File: src/rtl/mem_stage_pkg.sv
// Shared types for the memory stage: AMO write-buffer entry and default depth.
package mem_stage_pkg;

  typedef struct packed {
    logic [31:0] addr;
    logic [31:0] data;
    logic [3:0]  mask;
  } amo_wr_entry_t;

  localparam int unsigned AMO_WR_BUF_DEPTH = 4;

endpackage

File: src/rtl/amo_wr_fifo.sv
// Generic circular FIFO of AMO write entries; exposes all slots and their
// validity so the parent can run an address-hazard compare.
module amo_wr_fifo import mem_stage_pkg::*; #(
  parameter int unsigned Depth = AMO_WR_BUF_DEPTH
) (
  input  logic                         clk,
  input  logic                         arst_n,
  input  logic                         push_i,
  input  logic                         pop_i,
  input  amo_wr_entry_t                wdata_i,
  output amo_wr_entry_t                head_o,
  output amo_wr_entry_t [Depth-1:0]    entries_o,
  output logic [Depth-1:0]             valid_o,
  output logic                         full_o,
  output logic                         empty_o,
  output logic [$clog2(Depth):0]       count_o
);

  localparam int unsigned IdxW = $clog2(Depth);

  logic [IdxW:0] wr_ptr_q, wr_ptr_d;
  logic [IdxW:0] rd_ptr_q, rd_ptr_d;
  amo_wr_entry_t [Depth-1:0] mem_q, mem_d;

  always_comb begin
    wr_ptr_d = wr_ptr_q + {{IdxW{1'b0}}, push_i};
    rd_ptr_d = rd_ptr_q + {{IdxW{1'b0}}, pop_i};
    mem_d    = mem_q;
    if (push_i) begin
      mem_d[wr_ptr_q[IdxW-1:0]] = wdata_i;
    end
  end

  always_ff @(posedge clk or negedge arst_n) begin
    if (!arst_n) begin
      wr_ptr_q <= '0;
      rd_ptr_q <= '0;
    end else begin
      wr_ptr_q <= wr_ptr_d;
      rd_ptr_q <= rd_ptr_d;
    end
  end

  // Storage is deliberately left unreset; validity comes from the pointers.
  always_ff @(posedge clk) begin
    mem_q <= mem_d;
  end

  assign count_o   = wr_ptr_q - rd_ptr_q;
  assign empty_o   = (wr_ptr_q == rd_ptr_q);
  assign full_o    = (wr_ptr_q[IdxW-1:0] == rd_ptr_q[IdxW-1:0]) &&
                     (wr_ptr_q[IdxW] != rd_ptr_q[IdxW]);
  assign head_o    = mem_q[rd_ptr_q[IdxW-1:0]];
  assign entries_o = mem_q;

  // A slot is valid when its distance from the read index is below count.
  for (genvar i = 0; i < Depth; i++) begin : g_valid
    logic [IdxW-1:0] offset;
    assign offset     = IdxW'(i) - rd_ptr_q[IdxW-1:0];
    assign valid_o[i] = ({1'b0, offset} < count_o);
  end

endmodule

File: src/rtl/amo_wr_buffer.sv
// AMO write buffer between the memory stage and shared memory.
// Optional same-cycle bypass when empty: define AMO_WR_BYPASS_EN.
module amo_wr_buffer import mem_stage_pkg::*; #(
  parameter int unsigned DEPTH = AMO_WR_BUF_DEPTH
) (
  input  logic                    clk,
  input  logic                    arst_n,
  input  logic                    amo_mem_wr_req,
  input  logic [3:0]              mask,
  input  logic [31:0]             core_out_mem_addr_in,
  input  logic [31:0]             core_out_mem_data_in,
  output logic                    stall,
  output logic                    shm_req,
  input  logic                    shm_gnt,
  output logic [31:0]             shm_addr,
  output logic [31:0]             shm_wdata,
  output logic [3:0]              shm_mask,
  input  logic [31:0]             chk_addr,
  output logic                    rd_hazard,
  output logic [$clog2(DEPTH):0]  count
);

  amo_wr_entry_t             req_entry;
  amo_wr_entry_t             head;
  amo_wr_entry_t             out_entry;
  amo_wr_entry_t [DEPTH-1:0] entries;
  logic [DEPTH-1:0]          valid;
  logic                      full, empty, push, pop, bypass;

  assign req_entry = '{addr: core_out_mem_addr_in, data: core_out_mem_data_in, mask: mask};

`ifdef AMO_WR_BYPASS_EN
  assign bypass = empty & amo_mem_wr_req;
`else
  assign bypass = 1'b0;
`endif

  // A granted bypass completes immediately, so it must not also be queued.
  assign push    = amo_mem_wr_req & ~full & ~(bypass & shm_gnt);
  assign pop     = ~empty & shm_gnt;
  assign stall   = amo_mem_wr_req & full;
  assign shm_req = ~empty | bypass;

  always_comb begin
    out_entry = bypass ? req_entry : head;
    shm_addr  = out_entry.addr;
    shm_wdata = out_entry.data;
    shm_mask  = out_entry.mask;
  end

  always_comb begin
    rd_hazard = 1'b0;
    for (int i = 0; i < int'(DEPTH); i++) begin
      if (valid[i] && (entries[i].addr[31:2] == chk_addr[31:2]) && |entries[i].mask) begin
        rd_hazard = 1'b1;
      end
    end
    if (bypass && (req_entry.addr[31:2] == chk_addr[31:2]) && |req_entry.mask) begin
      rd_hazard = 1'b1;
    end
  end

  logic [DEPTH-1:0] unused_entry_bits;
  logic             unused_chk_lsb;
  for (genvar i = 0; i < DEPTH; i++) begin : g_unused
    assign unused_entry_bits[i] = ^{entries[i].data, entries[i].addr[1:0]};
  end
  assign unused_chk_lsb = ^chk_addr[1:0];

  amo_wr_fifo #(
    .Depth (DEPTH)
  ) u_fifo (
    .clk       (clk),
    .arst_n    (arst_n),
    .push_i    (push),
    .pop_i     (pop),
    .wdata_i   (req_entry),
    .head_o    (head),
    .entries_o (entries),
    .valid_o   (valid),
    .full_o    (full),
    .empty_o   (empty),
    .count_o   (count)
  );

endmodule

File: config.mk
export PLATFORM = asap7
export DESIGN_NAME = amo_wr_buffer
export DESIGN_NICKNAME = d
export VERILOG_FILES = /design/src/rtl/mem_stage_pkg.sv /design/src/rtl/amo_wr_fifo.sv /design/src/rtl/amo_wr_buffer.sv
export SDC_FILE = /design/constraint.sdc
export NUM_CORES = 1
export LEC_CHECK = 0
export BUFFER_PORTS_ARGS = -buffer_cell BUFx2_ASAP7_75t_R
export CAP_MARGIN = 5
export CORE_MARGIN = 0.5
export CORE_UTILIZATION = 25
export CORNER = WC
export CTS_BUF_LIST = BUFx8_ASAP7_75t_R
export DETAILED_ROUTE_END_ITERATION = 12
export SLEW_MARGIN = 30
export SYNTH_ARGS = -nofsm -noshare
export SYNTH_HDL_FRONTEND = slang
export SYNTH_HIERARCHICAL = 1
export SYNTH_MINIMUM_KEEP_SIZE = 0
export SYNTH_SLANG_ARGS = --single-unit
File: constraint.sdc
# times in ps, capacitances in fF
create_clock -name clk -period 710 [get_ports clk]
set_input_delay 142 -clock clk [delete_from_list [all_inputs] [get_ports clk]]
set_output_delay 142 -clock clk [all_outputs]
set_load 3 [all_outputs]
==> results of run 1 <==
## worst min-delay path by stage
stage | slack [ps] | depth (start not counted) | end
floorplan | 82 | 1 | u_fifo/entries_o[111]
global placement | 85 | 1 | u_fifo/entries_o[111]
detailed placement | 88 | 1 | u_fifo/entries_o[111]
CTS | 10 | 1 | u_fifo/wr_ptr_q[2]
global route | 8 | 1 | u_fifo/wr_ptr_q[2]
finish | 18 | 1 | u_fifo/wr_ptr_q[2]
## what timing repair did
action / in CTS / in global routing
pin swaps: 1 / 9
setup endpoints to repair: 54 / 47
gates resized for setup: 20 / 67
setup buffers: 3 / 11
endpoints found under the hold margin: 0 / 0
cloned: 2 / 9
## layout make-up
type / count / area share, %
clock buffer: 45 / 3.14
clock inverter: 24 / 0.518
inverter: 333 / 5.88
multi-input combinational: 1085 / 44.5
sequential: 278 / 32.6
tap: 273 / 3.18
tie: 6 / 0.105
timing repair buffer: 250 / 10.2
## cell families (layout without fill, tap and decap cells)
family	Yosys count	in the layout	synth area share (%)
AO/OA/AOI/OAI	541	541	25.1
buffers and inverters	477	652	12.6
AND/OR/NAND/NOR	471	471	19.9
flip-flops	278	278	37.0
XOR/XNOR	71	71	5.18
adder cells (fa/ha/maj)	2	2	0.185
other	1	6	0.0198
## synthesized netlist by cell type (4+ instances only)
cell | n | share of area [%]
OR4x1 | 91 | 4.2
AO221x1 | 8 | 0.53
XNOR2x2 | 30 | 2.2
AO21x2 | 58 | 2.7
AND3x1 | 5 | 0.20
OR3x1 | 74 | 2.9
AO21x1 | 216 | 8.6
BUFx6f | 14 | 0.93
OAI22x1 | 20 | 1.3
XOR2x2 | 38 | 2.8
AND2x2 | 4 | 0.16
BUFx2 | 99 | 3.3
BUFx3 | 24 | 0.95
NAND2x1 | 71 | 2.8
INVx1 | 330 | 6.5
NOR2x1 | 140 | 5.6
AND4x1 | 76 | 3.5
OA211x2 | 69 | 3.6
BUFx12f | 7 | 0.83
AO22x1 | 20 | 1.2
DFFASRHQNx1 | 6 | 1.0
OA21x2 | 139 | 6.4
DFFHQNx1 | 272 | 36
## critical path, stage by stage, from the launching register on
cell	delay, ps
DFFASRHQNx1	100
INVx3	21
NAND2x2	27
FAx1	83
INVx1	32
AO21x1	37
AO32x1	48
OA211x2	59
AND5x1	33
AO221x2	60
BUFx6f	32
## through the flow
step	instances	power [W]	hold slack [ps]
2_1_floorplan	1846	0.00206	82.3
3_3_place_gp	2186	0.00231	85.0
3_5_place_dp	2192	0.00234	87.8
4_1_cts	2266	0.00267	10.5
5_1_grt	2294	0.00285	7.88
6_report	2294	0.00275	18.2
## power breakdown
part           internal (W)  switching (W)  total [W]  leakage (nW)
Sequential         0.000717       0.000107   0.000824           863
Combinational      0.000796       0.000817    0.00161          1760
Clock              0.000174       0.000141   0.000315           163
## registers in the layout, summed over array words and instances, names as in the netlist
| name | count |
|---|---|
| u_fifo/entries_o | 272 |
| u_fifo/rd_ptr_q | 3 |
| u_fifo/wr_ptr_q | 3 |
## placed cells by master (no fill, tap or decap), types with 30 or more instances in the layout
| cell | count |
|---|---|
| AO21x2 | 58 |
| XOR2x2 | 38 |
| BUFx2 | 170 |
| AO21x1 | 216 |
| NAND2x1 | 66 |
| NOR2x1 | 140 |
| DFFHQNx1 | 272 |
| AND4x1 | 76 |
| XNOR2x2 | 30 |
| OA21x2 | 139 |
| OR3x1 | 74 |
| BUFx8 | 48 |
| OA211x2 | 69 |
| OR4x1 | 91 |
| INVx1 | 343 |
## metal layers
metal	global-route usage [%]	share of wire (%)	up-vias
M1	-	-	6468
M2	18.9	39	9541
M3	15.7	46	1309
M4	2.35	11	166
M5	2.22	3.8	0
M6	0	0	0
M7	0	0	-
==> metrics.md, run 1 <==
| Metric | Value |
|---|---|
| Routability congestion estimate from global placement | about 0.59 |
| Clock tree from TritonCTS | built |
| Clock-pin slew on the worst setup and hold paths | a little over 20 ps |
| Register bit total from synthesis | around 280 |
| Critical path fanouts, max | 2 |
| Layout area overhead | 13.6% |
| Die H | approximately 31 um |
| Static Leakage | around 2800 nW |
| Vias in the first global route | 15400 |
| Main synth FF type | DFFHQNx1 |
| Sequential cell area fraction in the yosys report | between 30 and 40% |
| Number of core rows | approximately 110 |
| Final core utilization | between 20 and 30% |
| Kind of start point of the critical path | register |
| Cell area after technology mapping | ~220 sq um |
| Required arrival time at the worst endpoint | about 570 ps |
| Kind of critical path | register to primary output |
| Wire length on M3 | 3070 um |
| Unrepaired setup endpoints after global routing | true |
| Core Box Area | around 870 sq um |
| Areal power density over the cells | 11000 nW/um^2 |
| Die width | roughly 31 um |
| Port Buffers | about 180 |
| Register area | around 82 sq um |
| Worst-skew pair later-pin latency | between 100 and 150 ps |
| Count of clock tree sinks | 278 |
| Vias/cell | approximately 7.6 |
| Count of mapped cells out of synthesis | between 1500 and 2000 |
| Count of endpoints failing setup in the final report | 11 |
| Post-synth ARST share | roughly 2.2% |
| Wire length on M4 | about 730 um |
| Average cell area after synthesis | between 0.1 and 0.15 sq um |
| Number of antenna repair diodes | 0 |
| Reg2Reg Launch Point | u_fifo/wr_ptr_q[1] |
| Least setup slack across all paths after layout | -84.5 ps |
| Iteration count of the initial detailed-routing pass | 6 |
| CP Data Arrival Time | about 650 ps |
| Via Count | around 17000 |
| Routed wirelength normalized by instance count | roughly 2.9 um |
| End point of the critical path | rd_hazard |
| Max Freq | between 1000 and 1500 MHz |
| Final period demand of the worst path | 795 ps |
| Share of final-layout standard cells stronger than drive strength 1 | between 30 and 40% |
| Total number of H-tree levels | 2 |
| Placed standard-cell area | 234 sq um |
| Netlist cell types | 42 |
| Post-CTS Hold Buffers | 0 |
| Hold WC Path Type | primary input to asynchronous set/reset pin |
| Area of the die | roughly 940 sq um |
| Start point of the critical path | u_fifo/rd_ptr_q[0] |
| Violated checks | negative setup slack |
| Count of warnings emitted by yosys | 33 |
| Clock root buffer master | BUFx8 |
| Area of all placed cells without fillers | 251 sq um |
| Post-placement setup slack | roughly 18 ps |
| Count of cells along the worst register-to-register path | 12 |
| Register-to-register path setup slack | approximately 21 ps |
| Total GRT Usage | between 8 and 9% |
| # DRC | 0 |
| Setup tns final | -123 ps |
| Number of CTS-inserted buffers | 38 |
| Actual transition at the worst max-transition pin | 193 ps |
| Worst Skew | roughly 7.5 ps |
| Crit share post-route | 112% |
| Type of element capturing the critical path | primary output |
| Placed wire-length estimate | 4310 um |
| Maximum buffer depth of the clock tree | 3 |
| Area of the multi-input gates | ~110 sq um |
| Worst voltage drop across the vdd grid | about 4800 uV |
| Max Cap Violations | 0 |
| Relative max-transition margin | between 30% and 40% |
| Starting density of the core | between 20% and 30% |
| Final-report hold violation count | 0 |
| Wire length of the first global-routing pass | just over 9000 um |
| R2R Path End | u_fifo/entries_o[95] |
| Total length of routed wires | around 6600 um |
| Total routed wire length on the M2 layer | 2580 um |
| Result of the run | complete, but fails checks |
| Number of max-slew violations in the final report | 0 |
| Violation count after the first detailed-routing iteration | 516 |
| Pin count of the biggest net entering global routing | slightly above 90 |
| Top Ports | around 180 |
| Grt total ovfl | 0 |
| Antenna Violating Nets Remaining | 0 |
| Filler instances | between 3000 and 4000 |
| # nets final | 2098 |
Note: power is estimated with default switching activity, not from simulation.
==> run 2, diff against run 1 <==
--- a/config.mk
+++ b/config.mk
@@ -12,6 +12,7 @@
 export CORNER = WC
 export CTS_BUF_LIST = BUFx8_ASAP7_75t_R
 export DETAILED_ROUTE_END_ITERATION = 12
+export GPL_TIMING_DRIVEN = 1
 export SLEW_MARGIN = 30
 export SYNTH_ARGS = -nofsm -noshare
 export SYNTH_HDL_FRONTEND = slang
==> constraint.sdc (replaced) <==
# times in ps, capacitances in fF
create_clock -name clk -period 710 [get_ports clk]
set_input_delay 142 -clock clk [delete_from_list [all_inputs] [get_ports clk]]
set_output_delay 142 -clock clk [all_outputs]
set_load 2 [all_outputs]
==> run 2 against run 1 <==
Against the previous run: the flow still finishes with violations (negative setup slack); global-route usage rose by 0.24 points; sequential share of layout area grew 0.74 points; sequential power is essentially flat; maximum frequency is essentially flat; first-iteration DRC count is 20% lower; die area unchanged; core utilization is 0.64 points lower; non-clock buffer count decreased by 28; power decreased by 4.1%; critical path depth fell by 1; count of clock-buffer cells in the layout fell by 1; clock skew increased by 2.8 ps; critical path type unchanged; critical endpoint unchanged.
==> metrics.md, run 2 (synthesis gave the netlist of run 1 again) <==
| Metric | Value |
|---|---|
| Wire length of the first global-routing pass | 9470 um (+2.6%) |
| Tot Pwr | 0.00264 W (-4.1%) |
| Result of the run | complete, but fails checks |
| Antenna Violating Nets Remaining | 0 (unchanged) |
| Placed wire-length estimate | 4330 um (+0.41%) |
| Total number of H-tree levels | 2 (unchanged) |
| Count of cells along the worst register-to-register path | 9 (-3) |
| Total GRT Usage | 8.26% (+0.24 points) |
| Worst-skew pair later-pin latency | 122 ps (+2 ps) |
| Final period demand of the worst path | 794 ps (-0.661 ps) |
| Placed cell count | 2189 (-0.14%) |
| Placed standard-cell area | 233 sq um (-0.14%) |
| Final non-filler cell total | 2260 (-1.5%) |
| Die H | 30.7 um (unchanged) |
| R2R Path End | u_fifo/entries_o[30] |
| Least setup slack across all paths after layout | -83.9 ps (+0.660 ps) |
| Clock-pin slew on the worst setup and hold paths | 22 ps (+2 ps) |
| Pin count of the biggest net entering global routing | 78 (-16%) |
| Top Ports | 178 (unchanged) |
| Commonest cells after routing, fill and taps aside | INVx1, DFFHQNx1, AO21x1 |
| Count of endpoints failing setup in the final report | 9 (-2) |
| Routed wirelength normalized by instance count | 2.93 um (+1.1%) |
| Actual transition at the worst max-transition pin | 213 ps (+19.9 ps) |
| Relative max-transition margin | 33.5% (-6.2 points) |
| Via Count | 17000 (-2.6%) |
| Register area | 81.6 sq um (unchanged) |
| Worst voltage drop across the vdd grid | 4300 uV (-9.8%) |
| Count of clock tree sinks | 278 (unchanged) |
| Violated checks | negative setup slack |
| Routability congestion estimate from global placement | 0.589 (-0.41%) |
| Unrepaired setup endpoints after global routing | true |
| Reg2Reg Launch Point | u_fifo/wr_ptr_q[1] |
| Area of the die | 943 sq um (unchanged) |
| # nets final | 2070 (-1.3%) |
| Setup tns final | -118 ps (+5.49 ps) |
| Post-CTS Hold Buffers | 0 (unchanged) |
| Iteration count of the initial detailed-routing pass | 4 (-2) |
| Type of element capturing the critical path | primary output |
| Starting density of the core | 25.3% (unchanged) |
| Flip-flop count of the largest register, all copies and words added | 272 (unchanged) |
| Max Freq | 1260 MHz (about the same) |
| Violation count after the first detailed-routing iteration | 411 (-20%) |
| Share of final-layout standard cells stronger than drive strength 1 | 31.6% (-1.2 points) |
| Crit share post-route | 112% (about the same) |
| Number of core rows | 109 (unchanged) |
| Number of antenna repair diodes | 0 (unchanged) |
| # DRC | 0 (unchanged) |
| Register-to-register path setup slack | 33 ps (+12 ps) |
| Clock root buffer master | BUFx8 |
| Hold WC Path Type | primary input to asynchronous set/reset pin |
| CP Data Arrival Time | 652 ps (about the same) |
| Core Box Area | 872 sq um (unchanged) |
| Maximum buffer depth of the clock tree | 3 (unchanged) |
| Number of CTS-inserted buffers | 38 (unchanged) |
| Kind of critical path | register to primary output |
| Static Leakage | 2660 nW (-4.3%) |
| Total length of routed wires | 6620 um (-0.38%) |
| Critical path fanouts, max | 2 (unchanged) |
| Filler instances | 3946 (+0.79%) |
| Die width | 30.7 um (unchanged) |
| Grt total ovfl | 0 (unchanged) |
| Final-report hold violation count | 0 (unchanged) |
| Vias in the first global route | 15600 (+1.5%) |
| Port Buffers | 175 (unchanged) |
| Areal power density over the cells | 10800 nW/um^2 (-1.9%) |
| Clock tree from TritonCTS | built |
| Layout area overhead | 11.1% |
| Worst Skew | 10.4 ps (+2.83 ps) |
| Area of all placed cells without fillers | 245 sq um (-2.2%) |
| Vias/cell | 7.53 (-1.1%) |
| Kind of start point of the critical path | register |
| Required arrival time at the worst endpoint | 568 ps (about the same) |
| Area of the multi-input gates | 111 sq um (-0.21%) |
| Most common cell after layout, fill and taps aside | INVx1 |
| Max Cap Violations | 0 (unchanged) |
| Number of max-slew violations in the final report | 0 (unchanged) |
[run 2: changes by cell type in the layout (fill, tap and decap cells not counted), moves of 2 or more]
cell / change
BUFx8: -3
NAND2x2: -4
INVx1: -2
BUFx2: +9
NAND2x1: +4
BUFx12f: -5
INVx3: +3
BUFx4f: -2
BUFx10: -3
BUFx3: -13
INVx2: -4
BUFx6f: -13
[run 2: power breakdown]
part / total (W) / switching, W / internal [W] / leakage, nW
clock network: 0.000310 / 0.000141 / 0.000169 / 156
registers: 0.000823 / 0.000106 / 0.000717 / 863
logic: 0.00151 / 0.000767 / 0.000741 / 1640
[run 2: layout make-up]
type / count / share of cell area, %
Multi-Input combinational cell: 1085 / 45.4
Sequential cell: 278 / 33.3
Timing Repair Buffer: 222 / 8.40
Inverter: 333 / 6.01
Tap cell: 273 / 3.25
Clock buffer: 44 / 3.14
Clock inverter: 19 / 0.411
Tie cell: 6 / 0.107
[run 2: routing by layer]
layer	share of wire (%)	wire [um]	track usage, %
M4	11	750	2.62
M2	39	2610	19.6
M6	0	0	0
M3	46	3030	16.0
M5	3.6	238	2.05
M7	0	0	0
[run 2: per-stage QoR]
stage	setup slack, ps	util [%]	hold WS, ps
2_1_floorplan	1.78	-	82.3
3_3_place_gp	16.6	26.6	85.3
3_5_place_dp	10.8	26.7	86.2
4_1_cts	-90.9	27.9	8.96
5_1_grt	-118	28.1	5.29
6_report	-83.9	28.1	16.5
[run 2: how the worst max path moves through the flow]
stage	endpoint	slack [ps]	from
floorplan	rd_hazard	2	u_fifo/rd_ptr_q[1]
global placement	shm_addr[18]	17	u_fifo/rd_ptr_q[1]
detailed placement	shm_addr[18]	11	u_fifo/rd_ptr_q[1]
CTS	rd_hazard	-91	u_fifo/wr_ptr_q[0]
global route	rd_hazard	-118	u_fifo/wr_ptr_q[0]
finish	rd_hazard	-84	u_fifo/wr_ptr_q[0]
[run 2: critical path, stage by stage (launching register included)]
cell	delay, ps
DFFASRHQNx1	112
NAND2x2	36
FAx1	76
INVx1	32
AO21x1	37
AO32x1	50
OA211x2	61
AND5x1	33
AO221x2	60
BUFx6f	30
[run 2: repair_timing]
| action | 4_1_cts | 5_1_grt |
|---|---|---|
| cloned | 3 | 1 |
| resized for setup | 32 | 9 |
| endpoints found under the setup margin | 59 | 63 |
| pin swaps | 1 | 0 |
| setup buffers | 2 | 0 |
==> run 3, diff against run 2 <==
--- a/config.mk
+++ b/config.mk
@@ -11,8 +11,11 @@
 export CORE_UTILIZATION = 25
 export CORNER = WC
 export CTS_BUF_LIST = BUFx8_ASAP7_75t_R
+export CTS_CLUSTER_DIAMETER = 10
 export DETAILED_ROUTE_END_ITERATION = 12
 export GPL_TIMING_DRIVEN = 1
+export REMOVE_ABC_BUFFERS = 1
+export SETUP_SLACK_MARGIN = 15.0
 export SLEW_MARGIN = 30
 export SYNTH_ARGS = -nofsm -noshare
 export SYNTH_HDL_FRONTEND = slang
==> run 3 against run 2 <==
Against the previous run: the flow still finishes with violations (negative setup slack); critical endpoint unchanged; die area unchanged; cell count rose by 0.97%; sequential share of layout area down 0.44 points; critical path depth unchanged; count of clock-buffer cells in the layout grew 3.
==> metrics.md, run 3 (synthesis gave the netlist of run 1 again) <==
| Metric | Value |
|---|---|
| Number of CTS-inserted buffers | 40 (+5.3%) |
| Static Leakage | 2730 nW (+2.7%) |
| Commonest cells after routing, fill and taps aside | INVx1, DFFHQNx1, AO21x1 |
| Wire length on M3 | 2970 um (-2.0%) |
| # nets final | 2088 (+0.87%) |
| Critical path fanouts, max | 2 (unchanged) |
| Post-placement setup slack | 5.74 ps (-5.04 ps) |
| Crit share post-route | 112% (+0.59 points) |
| Number of core rows | 109 (unchanged) |
| Violated checks | negative setup slack |
| Clock root buffer master | BUFx8 |
| Worst Skew | 11.3 ps (+0.972 ps) |
| Area of the die | 943 sq um (unchanged) |
| Clock-pin slew on the worst setup and hold paths | 23 ps (about the same) |
| Violation count after the first detailed-routing iteration | 376 (-8.5%) |
| Starting density of the core | 25.3% (unchanged) |
| Core Box Area | 872 sq um (unchanged) |
| Layout area overhead | 12.6% |
| Max Freq | 1250 MHz (-0.53%) |
| Antenna Violating Nets Remaining | 0 (unchanged) |
| CP Data Arrival Time | 656 ps (+4 ps) |
| Pin count of the biggest net entering global routing | 90 (+15%) |
| Tot Pwr | 0.00268 W (+1.5%) |
| Number of antenna repair diodes | 0 (unchanged) |
| Routed wirelength normalized by instance count | 2.92 um (-0.43%) |
| Required arrival time at the worst endpoint | 568 ps (about the same) |
| Die width | 30.7 um (unchanged) |
| Worst voltage drop across the vdd grid | 4020 uV (-6.4%) |
| Kind of critical path | register to primary output |
| Count of clock tree sinks | 278 (unchanged) |
| Maximum buffer depth of the clock tree | 3 (unchanged) |
| Port Buffers | 175 (unchanged) |
| Worst-skew pair later-pin latency | 121 ps (about the same) |
| Most common cell after layout, fill and taps aside | INVx1 |
| Wire length on M4 | 748 um (-0.27%) |
| Result of the run | complete, but fails checks |
| # DRC | 0 (unchanged) |
| Relative max-transition margin | 34.0% (+0.49 points) |
| Grt total ovfl | 0 (unchanged) |
| Type of element capturing the critical path | primary output |
| Final period demand of the worst path | 798 ps (+4.20 ps) |
| Hold WC Path Type | primary input to asynchronous set/reset pin |
| Unrepaired setup endpoints after global routing | true |
| Kind of start point of the critical path | register |
| Share of final-layout standard cells stronger than drive strength 1 | 32.5% (+0.85 points) |
| Clock tree from TritonCTS | built |
| Routability congestion estimate from global placement | 0.564 (-4.4%) |
| Die H | 30.7 um (unchanged) |
| Final-report hold violation count | 0 (unchanged) |
| Count of endpoints failing setup in the final report | 1 (-8) |
| Total number of H-tree levels | 2 (unchanged) |
| Vias/cell | 7.58 (+0.62%) |
| Max Cap Violations | 0 (unchanged) |
| Top Ports | 178 (unchanged) |
| Total length of routed wires | 6660 um (+0.54%) |
| Areal power density over the cells | 10800 nW/um^2 (+0.18%) |
| Iteration count of the initial detailed-routing pass | 4 (unchanged) |
| Least setup slack across all paths after layout | -88.1 ps (-4.20 ps) |
| Placed wire-length estimate | 4300 um (-0.63%) |
| Total routed wire length on the M2 layer | 2560 um (-1.7%) |
| Total GRT Usage | 8.33% (+0.065 points) |
| Wire length of the first global-routing pass | 9510 um (+0.45%) |
| Setup tns final | -88.1 ps (+29.6 ps) |
| Via Count | 17300 (+1.6%) |
| Vias in the first global route | 15800 (+1.2%) |
| Register-to-register path setup slack | 49 ps (+16 ps) |
| Post-CTS Hold Buffers | 0 (unchanged) |
| Actual transition at the worst max-transition pin | 211 ps (-1.56 ps) |
| Flip-flop count of the largest register, all copies and words added | 272 (unchanged) |
| Number of max-slew violations in the final report | 0 (unchanged) |
==> run 3: changes by cell type in the layout (fill, tap and decap cells not counted), moves of 4 or more <==
cell | previous run | this run
BUFx12f | 3 | 10
BUFx6f | 3 | 17
BUFx16f | 9 | 5
BUFx5 | 8 | 4
INVx1 | 341 | 345
BUFx3 | 13 | 17
==> run 3: final cells by class <==
type	instances	area [sq um]
Fill cell	3996	624
Multi-Input combinational cell	1085	112
Sequential cell	278	81.6
Timing Repair Buffer	238	22.9
Inverter	333	14.7
Clock buffer	47	8.22
Tap cell	273	7.96
Clock inverter	22	1.20
Tie cell	6	0.262
==> run 3: through the flow <==
stage          utilization [%]  instance area [sq um]  std cells  hold slack [ps]
2_1_floorplan                -                    208       1702             82.3
3_3_place_gp              26.6                    232       2186             85.1
3_5_place_dp              26.8                    234       2192             86.3
4_1_cts                   28.4                    248       2280             7.61
5_1_grt                   28.5                    248       2282             4.69
6_report                  28.5                    248       2282             14.4
==> run 3: report_power, final <==
part / leakage, nW / internal, W / switching [W]
logic: 1700 / 0.000764 / 0.000769
clock network: 169 / 0.000181 / 0.000143
registers: 863 / 0.000717 / 0.000106
==> run 3: worst max-delay path, stage by stage, from the launching register on <==
cell and delay [ps]:
DFFASRHQNx1 112, NAND2x2 36, FAx1 80, INVx1 32
AO21x1 38, AO32x1 49, OA211x2 57, AND5x1 34
AO221x2 62, BUFx6f 32
==> run 3: timing repair <==
item | CTS | global route
setup buffers | 13 | 1
gates cloned | 6 | 0
gates resized for setup | 66 | 4
pin swaps | 7 | 4
endpoints found under the setup margin | 63 | 85
==> run 3: final timing paths <==
| check | cells past startpoint | start | endpoint |
|---|---|---|---|
| setup reg to reg | 11 | u_fifo/wr_ptr_q[1] | u_fifo/entries_o[47] |
| hold reg to reg | 1 | u_fifo/entries_o[111] | u_fifo/entries_o[111] |
| setup / recovery | 9 | u_fifo/wr_ptr_q[0] | rd_hazard |
| min in group clk | 2 | core_out_mem_data_in[6] | u_fifo/entries_o[10] |
| hold / removal | 1 | arst_n | u_fifo/wr_ptr_q[1] |
| max in group asynchronous | 1 | arst_n | u_fifo/rd_ptr_q[1] |
==> run 3: layer usage <==
layer	track usage, %	vias up	part of all wire, %
M7	0	-	0
M6	0	0	0
M2	18.9	9521	39
M5	3.30	0	5.7
M4	2.99	191	11
M3	15.7	1141	45
M1	-	6446	-
